### config.mk
export PLATFORM = asap7
export DESIGN_NAME = slot_arbiter_flat
export DESIGN_NICKNAME = d
export VERILOG_FILES = /design/src/rtl/slot_arbiter_if.sv /design/src/rtl/slot_arbiter.sv /design/src/flat_wrapper.sv
export SDC_FILE = /design/constraint.sdc
export NUM_CORES = 1
export LEC_CHECK = 0
export ABC_AREA = 1
export BUFFER_PORTS_ARGS = -buffer_cell BUFx2_ASAP7_75t_R
export CAP_MARGIN = 20
export CORE_ASPECT_RATIO = 1.2
export CORE_MARGIN = 0.75
export CORE_UTILIZATION = 50
export CORNER = TC
export DETAILED_ROUTE_END_ITERATION = 16
export GPL_ROUTABILITY_DRIVEN = 0
export PLACE_DENSITY_LB_ADDON = 0.08
export SLEW_MARGIN = 10
export SYNTH_ARGS = -nofsm -noshare
export SYNTH_HDL_FRONTEND = slang
export SYNTH_SLANG_ARGS = --single-unit
### constraint.sdc
# times in ps, capacitances in fF
create_clock -name clk -period 358 [get_ports clk]
set_clock_uncertainty 20 [all_clocks]
set_input_delay 17.9 -clock clk [delete_from_list [all_inputs] [get_ports clk]]
set_output_delay 17.9 -clock clk [all_outputs]
set_load 0.5 [all_outputs]
### src/rtl/slot_arbiter_if.sv
// Lane-side and downstream signal bundle for slot_arbiter.
// slave is the arbiter's view; master is the buffers/downstream view.
interface slot_arbiter_if #(
   parameter int NUM_REQ = 4,
   parameter int DATA_W  = 32
);
   localparam int IDX_W = (NUM_REQ > 1) ? $clog2(NUM_REQ) : 1;

   logic [NUM_REQ-1:0]        req;
   logic [NUM_REQ-1:0]        in_valid;
   logic [NUM_REQ*DATA_W-1:0] in_data;
   logic [NUM_REQ-1:0]        buf_full;
   logic                      stall_in;
   logic [NUM_REQ-1:0]        grant;
   logic                      out_valid;
   logic [DATA_W-1:0]         out_data;
   logic [IDX_W-1:0]          out_src;
   logic                      stall_out;

   modport master (
      output req, in_valid, in_data, buf_full, stall_in,
      input  grant, out_valid, out_data, out_src, stall_out
   );

   modport slave (
      input  req, in_valid, in_data, buf_full, stall_in,
      output grant, out_valid, out_data, out_src, stall_out
   );
endinterface

### src/rtl/slot_arbiter.sv
// Round-robin, quantum-limited grant arbiter over buffer lanes with a registered output stream.
// Define ARB_FIXED_PRIO_EN to replace round robin with fixed lowest-index priority.
//
// state | meaning
// IDLE  | no lane granted, grant = 0
// GRANT | grant one-hot at idx_q
module slot_arbiter #(
   parameter int NUM_REQ = 4,
   parameter int DATA_W  = 32,
   parameter int QUANTUM = 2
) (
   input logic           clk,
   input logic           reset,
   input logic           flush,
   slot_arbiter_if.slave bus
);
   localparam int IDX_W = (NUM_REQ > 1) ? $clog2(NUM_REQ) : 1;
   localparam logic [IDX_W-1:0] LAST_IDX = IDX_W'(NUM_REQ - 1);
   localparam logic [3:0]       QLIM     = 4'(QUANTUM - 1);

   typedef enum logic {IDLE, GRANT} state_t;

   state_t             state_q, state_d;
   logic [IDX_W-1:0]   idx_q, idx_d;
   logic [IDX_W-1:0]   ptr_q, ptr_d;
   logic [3:0]         cnt_q, cnt_d;
   logic [NUM_REQ-1:0] grant_q, grant_d;
   logic               cap_en_q;
   logic [IDX_W-1:0]   cap_idx_q;
   logic               cap_valid;
   logic               out_valid_q;
   logic [DATA_W-1:0]  out_data_q;
   logic [IDX_W-1:0]   out_src_q;
   logic               pick_found;
   logic [IDX_W-1:0]   pick_sel;
   logic [DATA_W-1:0]  lane_data [NUM_REQ];

   for (genvar k = 0; k < NUM_REQ; k++) begin : g_lane
      assign lane_data[k] = bus.in_data[k*DATA_W +: DATA_W];
   end

   // First set request scanning upward from start, wrapping; MSB flags a hit.
   function automatic logic [IDX_W:0] pick(input logic [NUM_REQ-1:0] r,
                                           input logic [IDX_W-1:0]   start);
      logic             found;
      logic [IDX_W-1:0] sel;
      logic [IDX_W-1:0] pi;
      found = 1'b0;
      sel   = start;
      for (int i = 0; i < NUM_REQ; i++) begin
         pi = IDX_W'((int'(start) + i) % NUM_REQ);
         if (!found && r[pi]) begin
            found = 1'b1;
            sel   = pi;
         end
      end
      return {found, sel};
   endfunction

   function automatic logic [IDX_W-1:0] inc_mod(input logic [IDX_W-1:0] v);
      return (v == LAST_IDX) ? '0 : v + IDX_W'(1);
   endfunction

   always_comb begin
      state_d = state_q;
      idx_d   = idx_q;
      ptr_d   = ptr_q;
      cnt_d   = cnt_q;
`ifdef ARB_FIXED_PRIO_EN
      {pick_found, pick_sel} = pick(bus.req, '0);
      ptr_d = '0;
      cnt_d = '0;
      if (pick_found && !bus.stall_in) begin
         state_d = GRANT;
         idx_d   = pick_sel;
      end else begin
         state_d = IDLE;
      end
`else
      // ptr_q holds the next search start, i.e. last granted index + 1
      {pick_found, pick_sel} = pick(bus.req, ptr_q);
      case (state_q)
         IDLE: begin
            if (pick_found && !bus.stall_in) begin
               state_d = GRANT;
               idx_d   = pick_sel;
               ptr_d   = inc_mod(pick_sel);
               cnt_d   = '0;
            end
         end
         GRANT: begin
            if (bus.stall_in || !pick_found) begin
               state_d = IDLE;
            end else if (bus.req[idx_q] && (cnt_q < QLIM)) begin
               cnt_d = cnt_q + 4'd1;
            end else begin
               // a sole requester wraps back to itself and just restarts its quantum
               idx_d = pick_sel;
               ptr_d = inc_mod(pick_sel);
               cnt_d = '0;
            end
         end
         default: state_d = IDLE;
      endcase
`endif
      grant_d = '0;
      if (state_d == GRANT) grant_d[idx_d] = 1'b1;
   end

   assign cap_valid = cap_en_q & bus.in_valid[cap_idx_q];

   always_ff @(posedge clk or negedge reset) begin
      if (!reset) begin
         state_q     <= IDLE;
         idx_q       <= '0;
         ptr_q       <= '0;
         cnt_q       <= '0;
         grant_q     <= '0;
         cap_en_q    <= 1'b0;
         cap_idx_q   <= '0;
         out_valid_q <= 1'b0;
         out_data_q  <= '0;
         out_src_q   <= '0;
      end else if (flush) begin
         state_q     <= IDLE;
         idx_q       <= '0;
         ptr_q       <= '0;
         cnt_q       <= '0;
         grant_q     <= '0;
         cap_en_q    <= 1'b0;
         cap_idx_q   <= '0;
         out_valid_q <= 1'b0;
         out_data_q  <= '0;
         out_src_q   <= '0;
      end else begin
         state_q     <= state_d;
         idx_q       <= idx_d;
         ptr_q       <= ptr_d;
         cnt_q       <= cnt_d;
         grant_q     <= grant_d;
         cap_en_q    <= (state_q == GRANT);
         cap_idx_q   <= idx_q;
         out_valid_q <= cap_valid;
         if (cap_valid) begin
            out_data_q <= lane_data[cap_idx_q];
            out_src_q  <= cap_idx_q;
         end
      end
   end

   assign bus.grant     = grant_q;
   assign bus.out_valid = out_valid_q;
   assign bus.out_data  = out_data_q;
   assign bus.out_src   = out_src_q;
   assign bus.stall_out = |bus.buf_full;
endmodule
### src/flat_wrapper.sv
// flat-port wrapper written by rule: the top's interface ports become plain ports
module slot_arbiter_flat 
#(
   parameter int NUM_REQ = 4,
   parameter int DATA_W  = 32,
   parameter int QUANTUM = 2
)
  (clk, reset, flush, bus_req, bus_in_valid, bus_in_data, bus_buf_full, bus_stall_in, bus_grant, bus_out_valid, bus_out_data, bus_out_src, bus_stall_out);
  slot_arbiter_if #(.NUM_REQ(NUM_REQ), .DATA_W(DATA_W)) bus_i ();
  input logic clk;
  input logic reset;
  input logic flush;
  input wire logic [$bits(bus_i.req)-1:0] bus_req;
  input wire logic [$bits(bus_i.in_valid)-1:0] bus_in_valid;
  input wire logic [$bits(bus_i.in_data)-1:0] bus_in_data;
  input wire logic [$bits(bus_i.buf_full)-1:0] bus_buf_full;
  input wire logic [$bits(bus_i.stall_in)-1:0] bus_stall_in;
  output wire logic [$bits(bus_i.grant)-1:0] bus_grant;
  output wire logic [$bits(bus_i.out_valid)-1:0] bus_out_valid;
  output wire logic [$bits(bus_i.out_data)-1:0] bus_out_data;
  output wire logic [$bits(bus_i.out_src)-1:0] bus_out_src;
  output wire logic [$bits(bus_i.stall_out)-1:0] bus_stall_out;
  assign bus_i.req = bus_req;
  assign bus_i.in_valid = bus_in_valid;
  assign bus_i.in_data = bus_in_data;
  assign bus_i.buf_full = bus_buf_full;
  assign bus_i.stall_in = bus_stall_in;
  assign bus_grant = bus_i.grant;
  assign bus_out_valid = bus_i.out_valid;
  assign bus_out_data = bus_i.out_data;
  assign bus_out_src = bus_i.out_src;
  assign bus_stall_out = bus_i.stall_out;
  slot_arbiter #(.NUM_REQ(NUM_REQ), .DATA_W(DATA_W), .QUANTUM(QUANTUM)) u_core (.clk(clk), .reset(reset), .flush(flush), .bus(bus_i));
endmodule
After elaboration in Yosys (flattened, before gate mapping)
Index checks and enable logic that the tools add are counted.
{"block": "classes", "eq_ne": 4, "addsub": 5, "n_bitwise": 3, "reduce_logical": 16, "mux": 53, "magnitude_cmp": 10}
{"op": "$mux 32", "count": 4}
{"op": "$bmux 32 s2", "count": 1}
{"op": "$mux 2", "count": 15}
{"op": "$mux 4", "count": 6}
{"op": "$lt 2x3->1 const B", "count": 7}
{"op": "$mux 1", "count": 16}
{"op": "$bmux 1 s2", "count": 6}
{"op": "$pmux 2 s2", "count": 2}
{"op": "$pmux 4 s2", "count": 1}
{"op": "$logic_and 1x1->1", "count": 6}
{"op": "$ne 3x3->1 const B", "count": 2}
{"op": "$logic_not 1->1", "count": 5}
{"op": "$add 2x1->2 const B", "count": 2}
{"op": "$add 2x2->2 const B", "count": 2}
{"op": "$add 4x1->4 const B", "count": 1}
{"op": "$lt 4x1->1 const B", "count": 1}
{"op": "$reduce_or 4->1", "count": 1}
{"op": "$ge 3x3->1 const B", "count": 1}
{"op": "$ne 3x2->1 const B", "count": 1}
{"op": "$not 2->3", "count": 1}
{"op": "$reduce_and 3->1", "count": 1}
{"op": "$demux 1 s2", "count": 1}
{"op": "$eq 2x2->1 const B", "count": 1}
{"op": "$ge 2x1->1 const B", "count": 1}
{"op": "other kinds (6)", "count": 6}
{"block": "totals", "output_inout_bits": 40, "inputBits": 144, "reg_bits": 51}

Depth between registers and ports, before layout
Gate-level depths: netlist of run 1.
{"block": "depth", "ltp_word": 22, "ltp_mapped": 12, "depth_no_buf": 12}

Least setup slack after synthesis of run 1
OpenSTA, ideal clock, no wires.
{"block": "synth_timing", "path_type": "register to register", "startpoint": "reg u_core.ptr_q[0]", "endpoint": "reg u_core.grant_q[2], in the netlist u_core.bus.grant[2]", "synth_period_minus_slack_ps": 344.3, "setup_ps": 22.1, "path_stages_with_launch": 11, "arrival_time_ps": 302.2, "slack_ps": 13.7, "required_ps": 315.9, "cell_sequence": "DFFASRHQNx1 -> BUFx6f -> AND2x2 -> OAI21x1 -> NAND2x1 -> NOR3x1 -> AOI21x1 -> NAND2x2 -> OAI21x1 -> INVx2 -> NOR2x1"}
{"block": "synth_via", "elab_chain_cells": 22, "word_cells_on_any_way": 41}
{"item": "start, declared", "line_no": "slot_arbiter.sv:25", "rtl": "logic [IDX_W-1:0] ptr_q, ptr_d;"}
{"item": "start signal, assigned", "line_no": "slot_arbiter.sv:138", "rtl": "ptr_q <= ptr_d;"}
{"item": "branches (longest 20 deep; another with $add 2x1->2)"}
{"item": "$mux 4 (*)", "line_no": "slot_arbiter.sv:107", "rtl": "if (state_d == GRANT) grant_d[idx_d] = 1'b1;"}
{"item": "$mux 4 (*)", "line_no": "slot_arbiter.sv:124", "rtl": "end else if (flush) begin"}
{"item": "end signal, assigned", "line_no": "slot_arbiter.sv:140", "rtl": "grant_q <= grant_d;"}
{"item": "end, declared", "line_no": "slot_arbiter.sv:27", "rtl": "logic [NUM_REQ-1:0] grant_q, grant_d;"}
Mark *: on every way between the ends. The select of a mux whose other input is x is not followed.
A chain may end at the register's enable or synchronous reset.

Worst setup path in the final report of run 1
Same ends and word-level chain as after synthesis.

==> run summary, run 1 <==
The sequential area share after synthesis is 0.335. Traced cell by cell, the critical path runs through BUFx6f > BUFx3 > AND2x2 > OAI21x1 > NAND2x2 > NOR3x1 > AOI21x1 > NAND2x2 > NAND2x1 > OAI21x1 > INVx2 > NOR2x1. The path class of the tightest hold or removal check is primary input to flop. Leading area contributor after synthesis: DFFASRHQNx1_ASAP7_75t_R. By area the synthesized netlist is led by DFFASRHQNx1_ASAP7_75t_R (33%), NAND2x1_ASAP7_75t_R (17%), AOI21x1_ASAP7_75t_R (9.0%), OAI22x1_ASAP7_75t_R (8.6%), AO32x1_ASAP7_75t_R (6.9%). The first routing iteration left 70 violations. In the synthesized netlist the dominant register cell turns out to be DFFASRHQNx1_ASAP7_75t_R. The run gives 793 uW as the overall power consumption.

The run gives 0.504 as the starting density of the core. The power share of the sequential group was 0.193; the design area was 83.5 um^2. Once placement finished, the instance area stood at 71.4 um^2. The total global routing track utilization was 0.120; the max-cap violation count was 0. The tools report the count of standard-cell rows as 42. From left edge to right edge, the die measures 11.0 um.

Timing would allow up to 2860 MHz. The internal portion of the total power is 412 uW. At the worst endpoint, the arrival time is 370 ps. For this run the aggregate overflow at the end of global routing stands at 0.

The run gives 0.700 as the portion of total power attributed to combinational logic. The tools report the sort of element at the start of the critical path as a flop. The flow ran to the end, and the final reports show no timing, DRC or antenna violations. Clock-pin slew was measured on the worst setup and hold paths at 30 ps. Of all nets on the critical path, the largest fanout is 7. Worst relative slew slack: 0.328. In this run the deepest clock path goes through 2 buffers.

The post-synthesis average cell area came out at 0.127 um^2. For this run, the detailed router's first-pass iteration total came to 3. The tools report the placeable core region as 108 um^2. The cell count after synthesis is 429, and the total count of max-transition violations in the final report is 0. After detailed routing, the number of remaining DRC violations is 0. The actual transition at the worst max-transition pin was 215 ps; the H-tree depth was 2.

Detailed placement ended at an HPWL of 988 um. For the number of filler instances in the final layout, the log shows 596. TritonCTS built the clock tree. On the critical path, the stage with the largest delay is an instance of DFFASRHQNx1_ASAP7_75t_R. The area growth from synthesis to layout is 53.6%. Across all layers, the routed design uses 5331 vias.

The critical path contains buffers and inverters numbering 3 combined. The number of top-level pins is 184, and the total number of yosys warnings is 1. VDD sags by at most 6880 uV. The flop and latch count out of synthesis is 48, and the power density over the cells is 9500 mW/mm^2. For the static leakage, the log shows 0.0645 uW. The tools report the flop-to-flop setup slack as 9 ps. STA classifies the critical path endpoint as a flop.

Using the TritonRoute via totals, the vias-per-cell ratio works out to 6.06. First-pass GRT wire length: 2270 um. The share of async-settable or async-resettable flops after synthesis was 1.00; the number of buffers created by CTS was 5.

In this run the tool buffered the top-level ports with 183 buffer cells. The share of the synthesized area in the top cell type is 0.335. The average detailed-routed wire length per instance was 1.57 um. The analysis attributes to net switching a power of 381 uW. The floorplan step defined a die boundary enclosing 142 um^2. The critical path class is flop to flop.

The number of antenna diodes in the final layout is 0. The shortest clock period the worst path allows after layout came out at 349 ps. Setup violations remaining at the end of the flow were counted as 0.

The vertical die dimension was 12.9 um. For the power share of the clock group, the log shows 0.107. Summed over all failing endpoints, the final setup total negative slack is 0 ps. The share of layout cells above drive strength 1 came out at 0.484. Entering global routing, the biggest net connects 66 pins.

Setup repair after global routing could not meet its margin everywhere. Synthesized cell area: 54.4 um^2. In this design, the largest share of critical-path delay is due to simple AND/OR/NAND/NOR gates. For the post-detailed-route count of antenna-violating nets, the log shows 0. Counting instances in the post-synthesis netlist gives the leading cell types as NAND2x1_ASAP7_75t_R (107), INVx1_ASAP7_75t_R (53), DFFASRHQNx1_ASAP7_75t_R (48). The tools report the final number of hold-violating endpoints as 0. The most frequently used cell type in the post-synthesis netlist was NAND2x1_ASAP7_75t_R. The proportion of total power due to net switching came out at 0.480. The delay of the slowest cell on the worst path came out at 64 ps. The clock net in this run drives a total of 48 sinks. The post-route fraction of the period consumed by the critical path is 0.976.

The tools report the data required time at the worst endpoint as 379 ps. After the last flow step, the layout net total stands at 939. The final layout contains routed wiring with a total length of 1380 um. The tools report the number of global-route vias before repair as 5417.

At the later pin of the worst-skew pair, clock insertion delay measures 60 ps. CTS placed an instance of BUFx4_ASAP7_75t_R at the clock tree root. The tools report the number of library cell types mapped by synthesis as 23.
-- flip-flops by register name (all words and copies together) (netlist names) --
| register | count |
|---|---|
| u_core.state_q | 1 |
| u_core.bus.out_src | 2 |
| u_core.cnt_q | 1 |
| u_core.bus.grant | 4 |
| u_core.ptr_q | 2 |
| u_core.bus.out_valid | 1 |
| u_core.bus.out_data | 32 |
| u_core.cap_idx_q | 2 |
| u_core.cap_en_q | 1 |
| u_core.idx_q | 2 |
-- stage by stage --
step	hold WS, ps	worst slack (ps)	cells	util
2_1_floorplan	-23.3	13.7	476	-
3_3_place_gp	23.7	-5.23	725	0.663
3_5_place_dp	24.1	-14.8	725	0.663
4_1_cts	1.26	5.58	876	0.769
5_1_grt	1.80	-4.54	880	0.775
6_report	1.34	8.63	880	0.775
-- layout make-up --
type	count	area, um^2	area share
Multi-Input combinational cell	293	31.4	0.376
Timing Repair Buffer	342	25.7	0.308
Tap cell	84	2.45	0.0293
Inverter	57	2.65	0.0318
Sequential cell	48	18.2	0.218
Tie cell	48	2.10	0.0251
Clock inverter	3	0.467	0.00559
Clock buffer	5	0.510	0.00611
-- repair_timing --
item,4_1_cts,5_1_grt
setup endpoints to repair,8,18
setup buffers,1,4
resized for setup,0,7
hold buffers,142,0
pin swaps,0,10
hold endpoints to repair,94,0
-- metal layers --
| layer | part of all wire | up-vias | routed length (um) | global-route usage |
|---|---|---|---|---|
| M4 | 0.11 | 112 | 148 | 0.0380 |
| M6 | 0 | 0 | 0 | 0 |
| M1 | - | 2122 | - | - |
| M2 | 0.30 | 2745 | 417 | 0.226 |
| M7 | 0 | - | 0 | 0 |
| M5 | 0.059 | 0 | 81 | 0.0437 |
| M3 | 0.53 | 352 | 736 | 0.273 |
-- tightest hold or removal path: stages --
cell and delay (ps):
BUFx2_ASAP7_75t_R 16, OAI21x1_ASAP7_75t_R 12, AO21x1_ASAP7_75t_R 19, BUFx2_ASAP7_75t_R 18, NOR2x1_ASAP7_75t_R 15
-- final timing paths --
path,from,endpoint,depth (start not counted)
setup / recovery,u_core.ptr_q[0]$_DFFE_PN0P_,u_core.bus.grant[2]$_DFF_PN0_,12
hold / removal,bus_in_valid[0],u_core.bus.out_valid$_DFF_PN0_,5
setup reg to reg,u_core.ptr_q[0]$_DFFE_PN0P_,u_core.bus.grant[2]$_DFF_PN0_,12
hold reg to reg,u_core.idx_q[1]$_DFF_PN0_,u_core.cap_idx_q[1]$_DFF_PN0_,1
max in group asynchronous,reset,u_core.bus.out_data[27]$_DFFE_PN0P_,6
min in group asynchronous,reset,u_core.state_q$_DFF_PN0_,6
-- cell families after synthesis --
logic type      share of synthesized area
xor+xnor                           0.0118
buf+inv                            0.0898
compound gates                      0.299
simple gates                        0.264
flops                               0.335
other cells                      0.000805
-- power groups by stage --
stage               Clock, uW  Combinational [uW]  Sequential [uW]
finish                   85.0                 555              153
global route             90.2                 582              154
CTS                      86.4                 534              153
detailed placement          0                 463              159
global placement            0                 456              158
floorplan                   0                 390              148
-- cell usage in the layout (no fill, tap or decap), types with 7 or more instances in the layout --
cell type	count
INVx2_ASAP7_75t_R	7
INVx1_ASAP7_75t_R	48
BUFx2_ASAP7_75t_R	325
OAI21x1_ASAP7_75t_R	16
NOR2x1_ASAP7_75t_R	27
BUFx6f_ASAP7_75t_R	7
BUFx3_ASAP7_75t_R	9
OAI22x1_ASAP7_75t_R	32
TIEHIx1_ASAP7_75t_R	48
AO32x1_ASAP7_75t_R	32
AOI21x1_ASAP7_75t_R	42
DFFASRHQNx1_ASAP7_75t_R	48
AND2x2_ASAP7_75t_R	11
NAND2x1_ASAP7_75t_R	105
Note: power is estimated with default switching activity, not from simulation.
==> run 2, diff against run 1 <==
ABC_AREA = 0   (was 1)
CORE_UTILIZATION = 49   (was 50)
GPL_TIMING_DRIVEN = 0   (was unset)
==> run summary, run 2 <==
The buffer count from post-CTS setup fixing is 0 (-1). The worst setup path is launched from a flop. The tools report the count of standard-cell rows as 41 (-2.4%). The clock slew seen by the registers of the worst setup and hold paths is 28 ps (-2 ps). The commonest cells after synthesis are INVx1_ASAP7_75t_R (116), DFFASRHQNx1_ASAP7_75t_R (48), NAND2x1_ASAP7_75t_R (38). The worst hold-check path type is primary input to flop.

After synthesis, the cell types taking the most area are DFFASRHQNx1_ASAP7_75t_R (36%), INVx1_ASAP7_75t_R (9.9%), OA211x2_ASAP7_75t_R (7.8%), AO32x1_ASAP7_75t_R (7.3%), NAND2x1_ASAP7_75t_R (6.5%). The kind of capture point of the worst setup path is a flop. For the total global routing track utilization, the log shows 0.126 (+0.00552). In the layout the commonest cells are BUFx2_ASAP7_75t_R (309), INVx1_ASAP7_75t_R (116), DFFASRHQNx1_ASAP7_75t_R (48), TIEHIx1_ASAP7_75t_R (48), NAND2x1_ASAP7_75t_R (38). The vertical die dimension was 12.7 um (-1.9%). The logs give 25.2 um^2 (-20%) for the area of combinational cells with multiple inputs and 0 (unchanged) for the post-cts resize count. The hold-critical path depth is 5 (unchanged), and the total negative slack for setup checks is 0 ps (unchanged). The largest buffer count on any clock path was 2 (unchanged).

The source-to-sink clock delay at the later pin of the worst-skew pair is 59 ps (about the same), and the worst relative slew slack is 0.457 (+0.129). Maximum fanout along the worst path: 10 (+3). The post-route fraction of the period consumed by the critical path is 0.919 (-0.0566). The average detailed-routed wire length per instance came out at 1.59 um (+0.99%). The post-synthesis xor/xnor area fraction was 0.00314 (-0.00866); the max-cap violation count was 0 (unchanged).

Among all flip-flop cells after synthesis, the most frequent one is DFFASRHQNx1_ASAP7_75t_R. Setup repair after global routing left no endpoint under its margin. The run gives 443 (+3.3%) as the cell count after synthesis. The slowest stage of the critical path is the DFFASRHQNx1_ASAP7_75t_R cell. The post-synthesis average cell area is 0.115 um^2 (-9.1%).

The count of input and output buffers was 181 (-1.1%). The maximum VDD drop is 2480 uV (-64%), and the total detailed-routing wirelength is 1380 um (-0.51%). Walking the worst path, the cells encountered are BUFx6f > BUFx2 > BUFx2 > NAND2x1 > OA211x2 > BUFx2 > INVx1 > AO32x1 > BUFx2. The tools report the post-detailed-route count of antenna-violating nets as 0 (unchanged).

The first-pass iteration count of the detailed router is 4 (+1), and the actual transition at the worst max-transition pin is 174 ps (-41.4 ps). The power density over the cells is 4570 mW/mm^2 (-52%). The die area came out at 137 um^2 (-3.7%). TritonCTS built the clock tree.

The total count of max-transition violations in the final report is 0 (unchanged). The run finished with clean final reports. The logs give 0 (unchanged) for the number of antenna repair diodes and 610 (+2.3%) for the number of filler instances in the final layout. The cell sitting at the root of the clock tree is a BUFx4_ASAP7_75t_R.

The run gives 103 um^2 (-4.6%) as the placeable core region. The synthesized design spends more area on one cell type than any other, namely DFFASRHQNx1_ASAP7_75t_R. The run gives 1000 um (+1.2%) as the HPWL after detailed placement. The share of layout cells above drive strength 1 is 0.559 (+0.0756). The H-tree depth is 2 (unchanged).

Most prevalent standard cell on the critical path: BUFx2_ASAP7_75t_R. The total number of yosys warnings is 1 (unchanged). Shortest clock period the worst path allows after layout: 329 ps (-20.3 ps).

The area share of fa/ha/maj cells after synthesis was 0 (unchanged). The logs give 51.0 um^2 (-6.1%) for the synthesized cell area and 32 (+39%) for the number of library cell types mapped by synthesis. The delay of the slowest cell on the worst path came out at 69 ps (+4 ps). The clock sink total came out at 48 (unchanged). The compound-gate portion of the synthesized area was 0.266 (-0.0330). Die boundary width: 10.8 um (-1.9%).

Fraction of the mapped netlist area in simple logic gates: 0.225 (-0.0390). The via density per instance is 5.91 (-2.5%), and the highest achievable clock rate is 3040 MHz (+6.2%). The sequential area share after synthesis was 0.357 (+0.0219); the worst endpoint data arrival time was 352 ps (-18 ps). Number of global-route vias before repair: 5384 (-0.61%). Critical path class: flop to flop. The tools report the data required time at the worst endpoint as 381 ps (+2 ps). The detailed router's first-iteration violation count is 79 (+13%).

The overflow left after global routing was 0 (unchanged); the static leakage was 0.0610 uW (-5.5%). The final number of hold-violating endpoints was 0 (unchanged); the remaining routing DRC violations was 0 (unchanged). The number of top-level pins is 184 (unchanged).

The share of async-settable or async-resettable flops after synthesis is 1.00 (unchanged), and the first-pass GRT wire length is 2230 um (-1.7%). The number of hold buffers added after CTS was 105 (-26%); the footprint of the flip-flops and latches was 18.2 um^2 (unchanged). The share of the synthesized area in the top cell type was 0.357 (+0.0219); the worst hold margin was 1.32 ps (-0.0180 ps). The tools report the net total in the final layout as 928 (-1.2%).

Number of failing setup endpoints in the final timing report: 0 (unchanged). The total number of vias was 5122 (-3.9%); the cell depth of the worst flop-to-flop path was 9 (-3). The number of buffers created by CTS was 5 (unchanged); the largest net degree at the start of global routing was 39 (-41%). The starting density of the core was 0.496 (-0.00815). Leaving out fill and tap cells, the most frequent cell in the layout is BUFx2_ASAP7_75t_R. By area, the combinational part of the netlist is dominated by compound AO/OA/AOI/OAI gates.

The most frequently used cell type in the post-synthesis netlist is INVx1_ASAP7_75t_R. Compared with the post-synthesis result, the final layout area differs by 51.4%. The flop and latch count out of synthesis is 48 (unchanged), and the number of flip-flops under the largest register name is 32 (unchanged).
run 2: kinds of logic (layout without fill, tap and decap cells):
group	after synthesis	count (layout)
xor+xnor	1	1
simple gates	129	129
buf+inv	145	440
other cells	1	48
compound gates	119	119
flops	48	48
run 2: worst paths after layout:
kind                                                    start                                   to  slack (ps)
min in group asynchronous                               reset  u_core.bus.out_data[14]$_DFFE_PN0P_          16
worst min-delay path                               bus_req[0]          u_core.cnt_q[0]$_DFFE_PN0P_           1
worst max register to register  u_core.cap_idx_q[1]$_DFF_PN0_  u_core.bus.out_data[15]$_DFFE_PN0P_          29
max in group asynchronous                               reset          u_core.ptr_q[1]$_DFFE_PN0P_         234
worst min register to register       u_core.state_q$_DFF_PN0_            u_core.cap_en_q$_DFF_PN0_          42
worst max-delay path            u_core.cap_idx_q[1]$_DFF_PN0_  u_core.bus.out_data[15]$_DFFE_PN0P_          29
run 2: area by class of cell:
| type | instances | share of cell area |
|---|---|---|
| clock buffer | 6 | 0.00887 |
| multi-input combinational | 249 | 0.326 |
| clock inverter | 2 | 0.00226 |
| inverter | 116 | 0.0657 |
| tie | 48 | 0.0272 |
| tap | 82 | 0.0309 |
| buffer | 29 | 0.0325 |
| sequential | 48 | 0.236 |
| timing repair buffer | 287 | 0.271 |
run 2: critical path: cells and delay by family, from the launching register on:
kind / cells / cell delay, ps
buffers and inverters: 6 / 149
AND/OR/NAND/NOR: 1 / 14
flip-flops: 1 / 69
AO/OA/AOI/OAI: 2 / 58
run 2: stage by stage:
stage / std cells / setup slack (ps) / instance area (um^2) / utilization / power [uW]
floorplan: 490 / 72.9 / 53.1 / - / 196
global placement: 753 / 55.8 / 68.7 / 0.668 / 239
detailed placement: 753 / 54.2 / 68.7 / 0.668 / 241
CTS: 866 / 31.0 / 77.2 / 0.751 / 354
global route: 867 / 18.5 / 77.3 / 0.751 / 368
finish: 867 / 28.9 / 77.3 / 0.751 / 353
run 2: layer usage:
metal,global-route usage,wire length [um]
M6,0,0
M7,0,0
M5,0.0406,70
M2,0.246,414
M3,0.278,699
M4,0.0454,192
run 2: where the power goes:
part	internal, uW	leakage, uW	switching [uW]
sequential	100	0.00693	3.93
combinational	91.6	0.0530	66.3
clock	37.7	0.00104	53.7
==> run 3, diff against run 2 <==
PLACE_DENSITY = 0.82   (was unset)
PLACE_DENSITY_LB_ADDON = unset   (was 0.08)
==> run summary, run 3 (same netlist as run 2, synthesis figures left out) <==
The flow ran to the end, and the final reports show no timing, DRC or antenna violations. For the post-detailed-route count of antenna-violating nets, the log shows 0 (unchanged). The number of buffers created by CTS was 5 (unchanged); the maximum VDD drop was 2320 uV (-6.6%).

The number of flip-flops under the largest register name is 32 (unchanged). Most heavily used metal layer in global routing: M3. For the data required time at the worst endpoint, the log shows 380 ps (about the same). The tools report the die area as 137 um^2 (unchanged).

The run gives 0.496 (unchanged) as the starting density of the core. The logs give 0 (unchanged) for the number of antenna repair diodes and 0 (unchanged) for the remaining routing DRC violations. The vertical die dimension is 12.7 um (unchanged), and the largest buffer count on any clock path is 2 (unchanged). On the critical path, the stage with the largest delay is an instance of DFFASRHQNx1_ASAP7_75t_R. Hold-critical path depth: 4 (-1). The placeable core region was 103 um^2 (unchanged). The library cells used most frequently in the layout, excluding fill and tap cells, are BUFx2_ASAP7_75t_R (291), INVx1_ASAP7_75t_R (116), DFFASRHQNx1_ASAP7_75t_R (48), TIEHIx1_ASAP7_75t_R (48), NAND2x1_ASAP7_75t_R (38).

The shortest clock period the worst path allows after layout was 329 ps (-0.0276 ps); the clock slew seen by the registers of the worst setup and hold paths was 29 ps (about the same). The post-route M2 wirelength came out at 412 um (-0.48%). The delay of the slowest cell on the worst path is 69 ps (about the same). STA classifies the critical path endpoint as a flop.

For the post-cts resize count, the log shows 0 (unchanged). The tools report the power share of the clock group as 0.260 (about the same). The highest achievable clock rate is 3040 MHz (about the same). For the total global routing track utilization, the log shows 0.121 (-0.00476). The tools report the source-to-sink clock delay at the later pin of the worst-skew pair as 57 ps (-2 ps). The total count of max-transition violations in the final report is 0 (unchanged), and the max-cap violation count is 0 (unchanged). The worst endpoint data arrival time was 352 ps (about the same); the worst path buffer plus inverter count was 6 (unchanged).

Leaving out fill and tap cells, the most frequent cell in the layout is BUFx2_ASAP7_75t_R. Most prevalent standard cell on the critical path: BUFx2_ASAP7_75t_R. The count of input and output buffers was 181 (unchanged). Number of failing setup endpoints in the final timing report: 0 (unchanged).

The tools report the clock sink total as 48 (unchanged). The worst register-to-register path ends at u_core.bus.out_data[16]$_DFFE_PN0P_. TritonCTS built the clock tree.

For the power share of the sequential group, the log shows 0.297 (+0.003). The run gives 674 um (-3.6%) as the M3 wire length. Post-route fraction of the period consumed by the critical path: 0.919 (about the same).

The post-placement cell count was 753 (unchanged); the largest net degree at the start of global routing was 33 (-15%). The die boundary width was 10.8 um (unchanged). The run gives 2 (unchanged) as the H-tree depth. The run gives 0.0262 (-0.0192) as the global routing usage on M4. The run gives 1010 um (+0.69%) as the HPWL after detailed placement. The net total in the final layout is 909 (-2.0%), and the number of global-route vias before repair is 5174 (-3.9%). The logs give 68.7 um^2 (unchanged) for the standard cell area after detailed placement and 1320 um (-3.9%) for the total detailed-routing wirelength. Number of standard cells in the final layout excluding fillers: 848 (-2.2%). Detailed router's first-iteration violation count: 117 (+48%). The final number of hold-violating endpoints is 0 (unchanged), and the portion of total power attributed to combinational logic is 0.443 (-0.004). Share of layout cells above drive strength 1: 0.548 (-0.0109).

The clock root buffer was BUFx4_ASAP7_75t_R. The maximum fanout along the worst path is 10 (unchanged). The power density over the cells was 4630 mW/mm^2 (+1.2%). The M3 track demand over resource is 0.264 (-0.0135).

The via density per instance is 5.95 (+0.70%). From synthesis to final layout, the design area changed by 48.7%. The actual transition at the worst max-transition pin is 145 ps (-28.7 ps). The number of top-level pins is 184 (unchanged), and the proportion of total power due to net switching is 0.342 (-0.00908). The critical hold path startpoint is bus_in_data[96]. For hold timing, the worst endpoint is u_core.bus.out_data[0]$_DFFE_PN0P_.

Worst relative slew slack: 0.547 (+0.0898). The critical path in this run is classified as flop to flop. The switching component of the power came out at 120 uW (-3.2%). The internal power came out at 231 uW (+0.81%). The tightest min-delay check is of the primary input to flop type.

The tools report the count of standard-cell rows as 41 (unchanged). The first-pass GRT wire length came out at 2140 um (-3.9%). Cell family with the largest share of critical-path delay: buffers and inverters. Setup repair after global routing left no endpoint under its margin. The tools report the first-pass iteration count of the detailed router as 4 (unchanged).

The critical path goes through BUFx6f > BUFx2 > BUFx2 > NAND2x1 > OA211x2 > BUFx2 > INVx1 > AO32x1 > BUFx2. The flop-to-flop setup slack was 29 ps (about the same). The tools report the sort of element at the start of the critical path as a flop. In this run the critical register-to-register path is launched from u_core.cap_idx_q[1]$_DFF_PN0_. The global routing usage on M2 was 0.238 (-0.00851); the routed length on M4 was 131 um (-32%). The total negative slack for setup checks is 0 ps (unchanged), and the static leakage is 0.0587 uW (-3.8%). The overflow left after global routing came out at 0 (unchanged). The average detailed-routed wire length per instance came out at 1.56 um (-1.7%). The run gives 75.9 um^2 (-1.8%) as the design area.

The cell depth of the worst flop-to-flop path was 9 (unchanged). Total number of vias: 5045 (-1.5%).
-- run 3: power by group through the flow --
stage	sequential [uW]	combinational, uW	clock [uW]
after global placement	107	131	0
final	104	156	91.5
after detailed placement	107	133	0
after floorplan	107	89.5	0
after CTS	104	155	92.7
after global routing	104	164	96.8
-- run 3: timing repair --
| item | in CTS | in global routing |
|---|---|---|
| setup buffers | 0 | 0 |
| hold endpoints to repair | 93 | 1 |
| hold buffers | 86 | 1 |
-- run 3: stage by stage --
step	power (uW)	hold WS [ps]	setup slack [ps]	util
after floorplan	196	-23.3	72.9	-
final	351	0.697	28.9	0.738
after CTS	351	0.240	30.4	0.737
after global placement	239	29.4	56.2	0.668
after global routing	365	0.116	18.5	0.738
after detailed placement	240	30.1	53.3	0.668
-- run 3: area by class of cell --
class | instances | area [um^2]
fillers | 560 | 26.9
multi-input cells | 249 | 25.2
repair buffers | 268 | 19.5
flip-flops and latches | 48 | 18.2
inverters | 116 | 5.07
plain buffers | 29 | 2.51
well taps | 82 | 2.39
tie cells | 48 | 2.10
clock buffers | 7 | 0.787
clock inverters | 1 | 0.0729
-- run 3: worst max path at each step --
stage	startpoint	endpoint	slack (ps)	cells after the start
2_1_floorplan	u_core.cap_idx_q[1]$_DFF_PN0_	u_core.bus.out_data[24]$_DFFE_PN0P_	73	7
3_3_place_gp	u_core.cap_idx_q[1]$_DFF_PN0_	u_core.bus.out_data[24]$_DFFE_PN0P_	56	7
3_5_place_dp	u_core.cap_idx_q[1]$_DFF_PN0_	u_core.bus.out_data[18]$_DFFE_PN0P_	53	7
4_1_cts	u_core.cap_idx_q[1]$_DFF_PN0_	u_core.bus.out_data[19]$_DFFE_PN0P_	30	9
5_1_grt	u_core.cap_idx_q[1]$_DFF_PN0_	u_core.bus.out_data[19]$_DFFE_PN0P_	19	9
6_report	u_core.cap_idx_q[1]$_DFF_PN0_	u_core.bus.out_data[16]$_DFFE_PN0P_	29	9
-- run 3: worst min-delay path, cell delays in order --
cell and delay, ps:
BUFx2_ASAP7_75t_R 15, AO21x1_ASAP7_75t_R 20, OR2x2_ASAP7_75t_R 22, AO32x1_ASAP7_75t_R 24
-- run 3: metal layers --
layer  up-vias  part of all wire
M1        2028                 -
M2        2505              0.31
M7           -                 0
M5           0             0.079
M4         132             0.099
M6           0                 0
M3         380              0.51
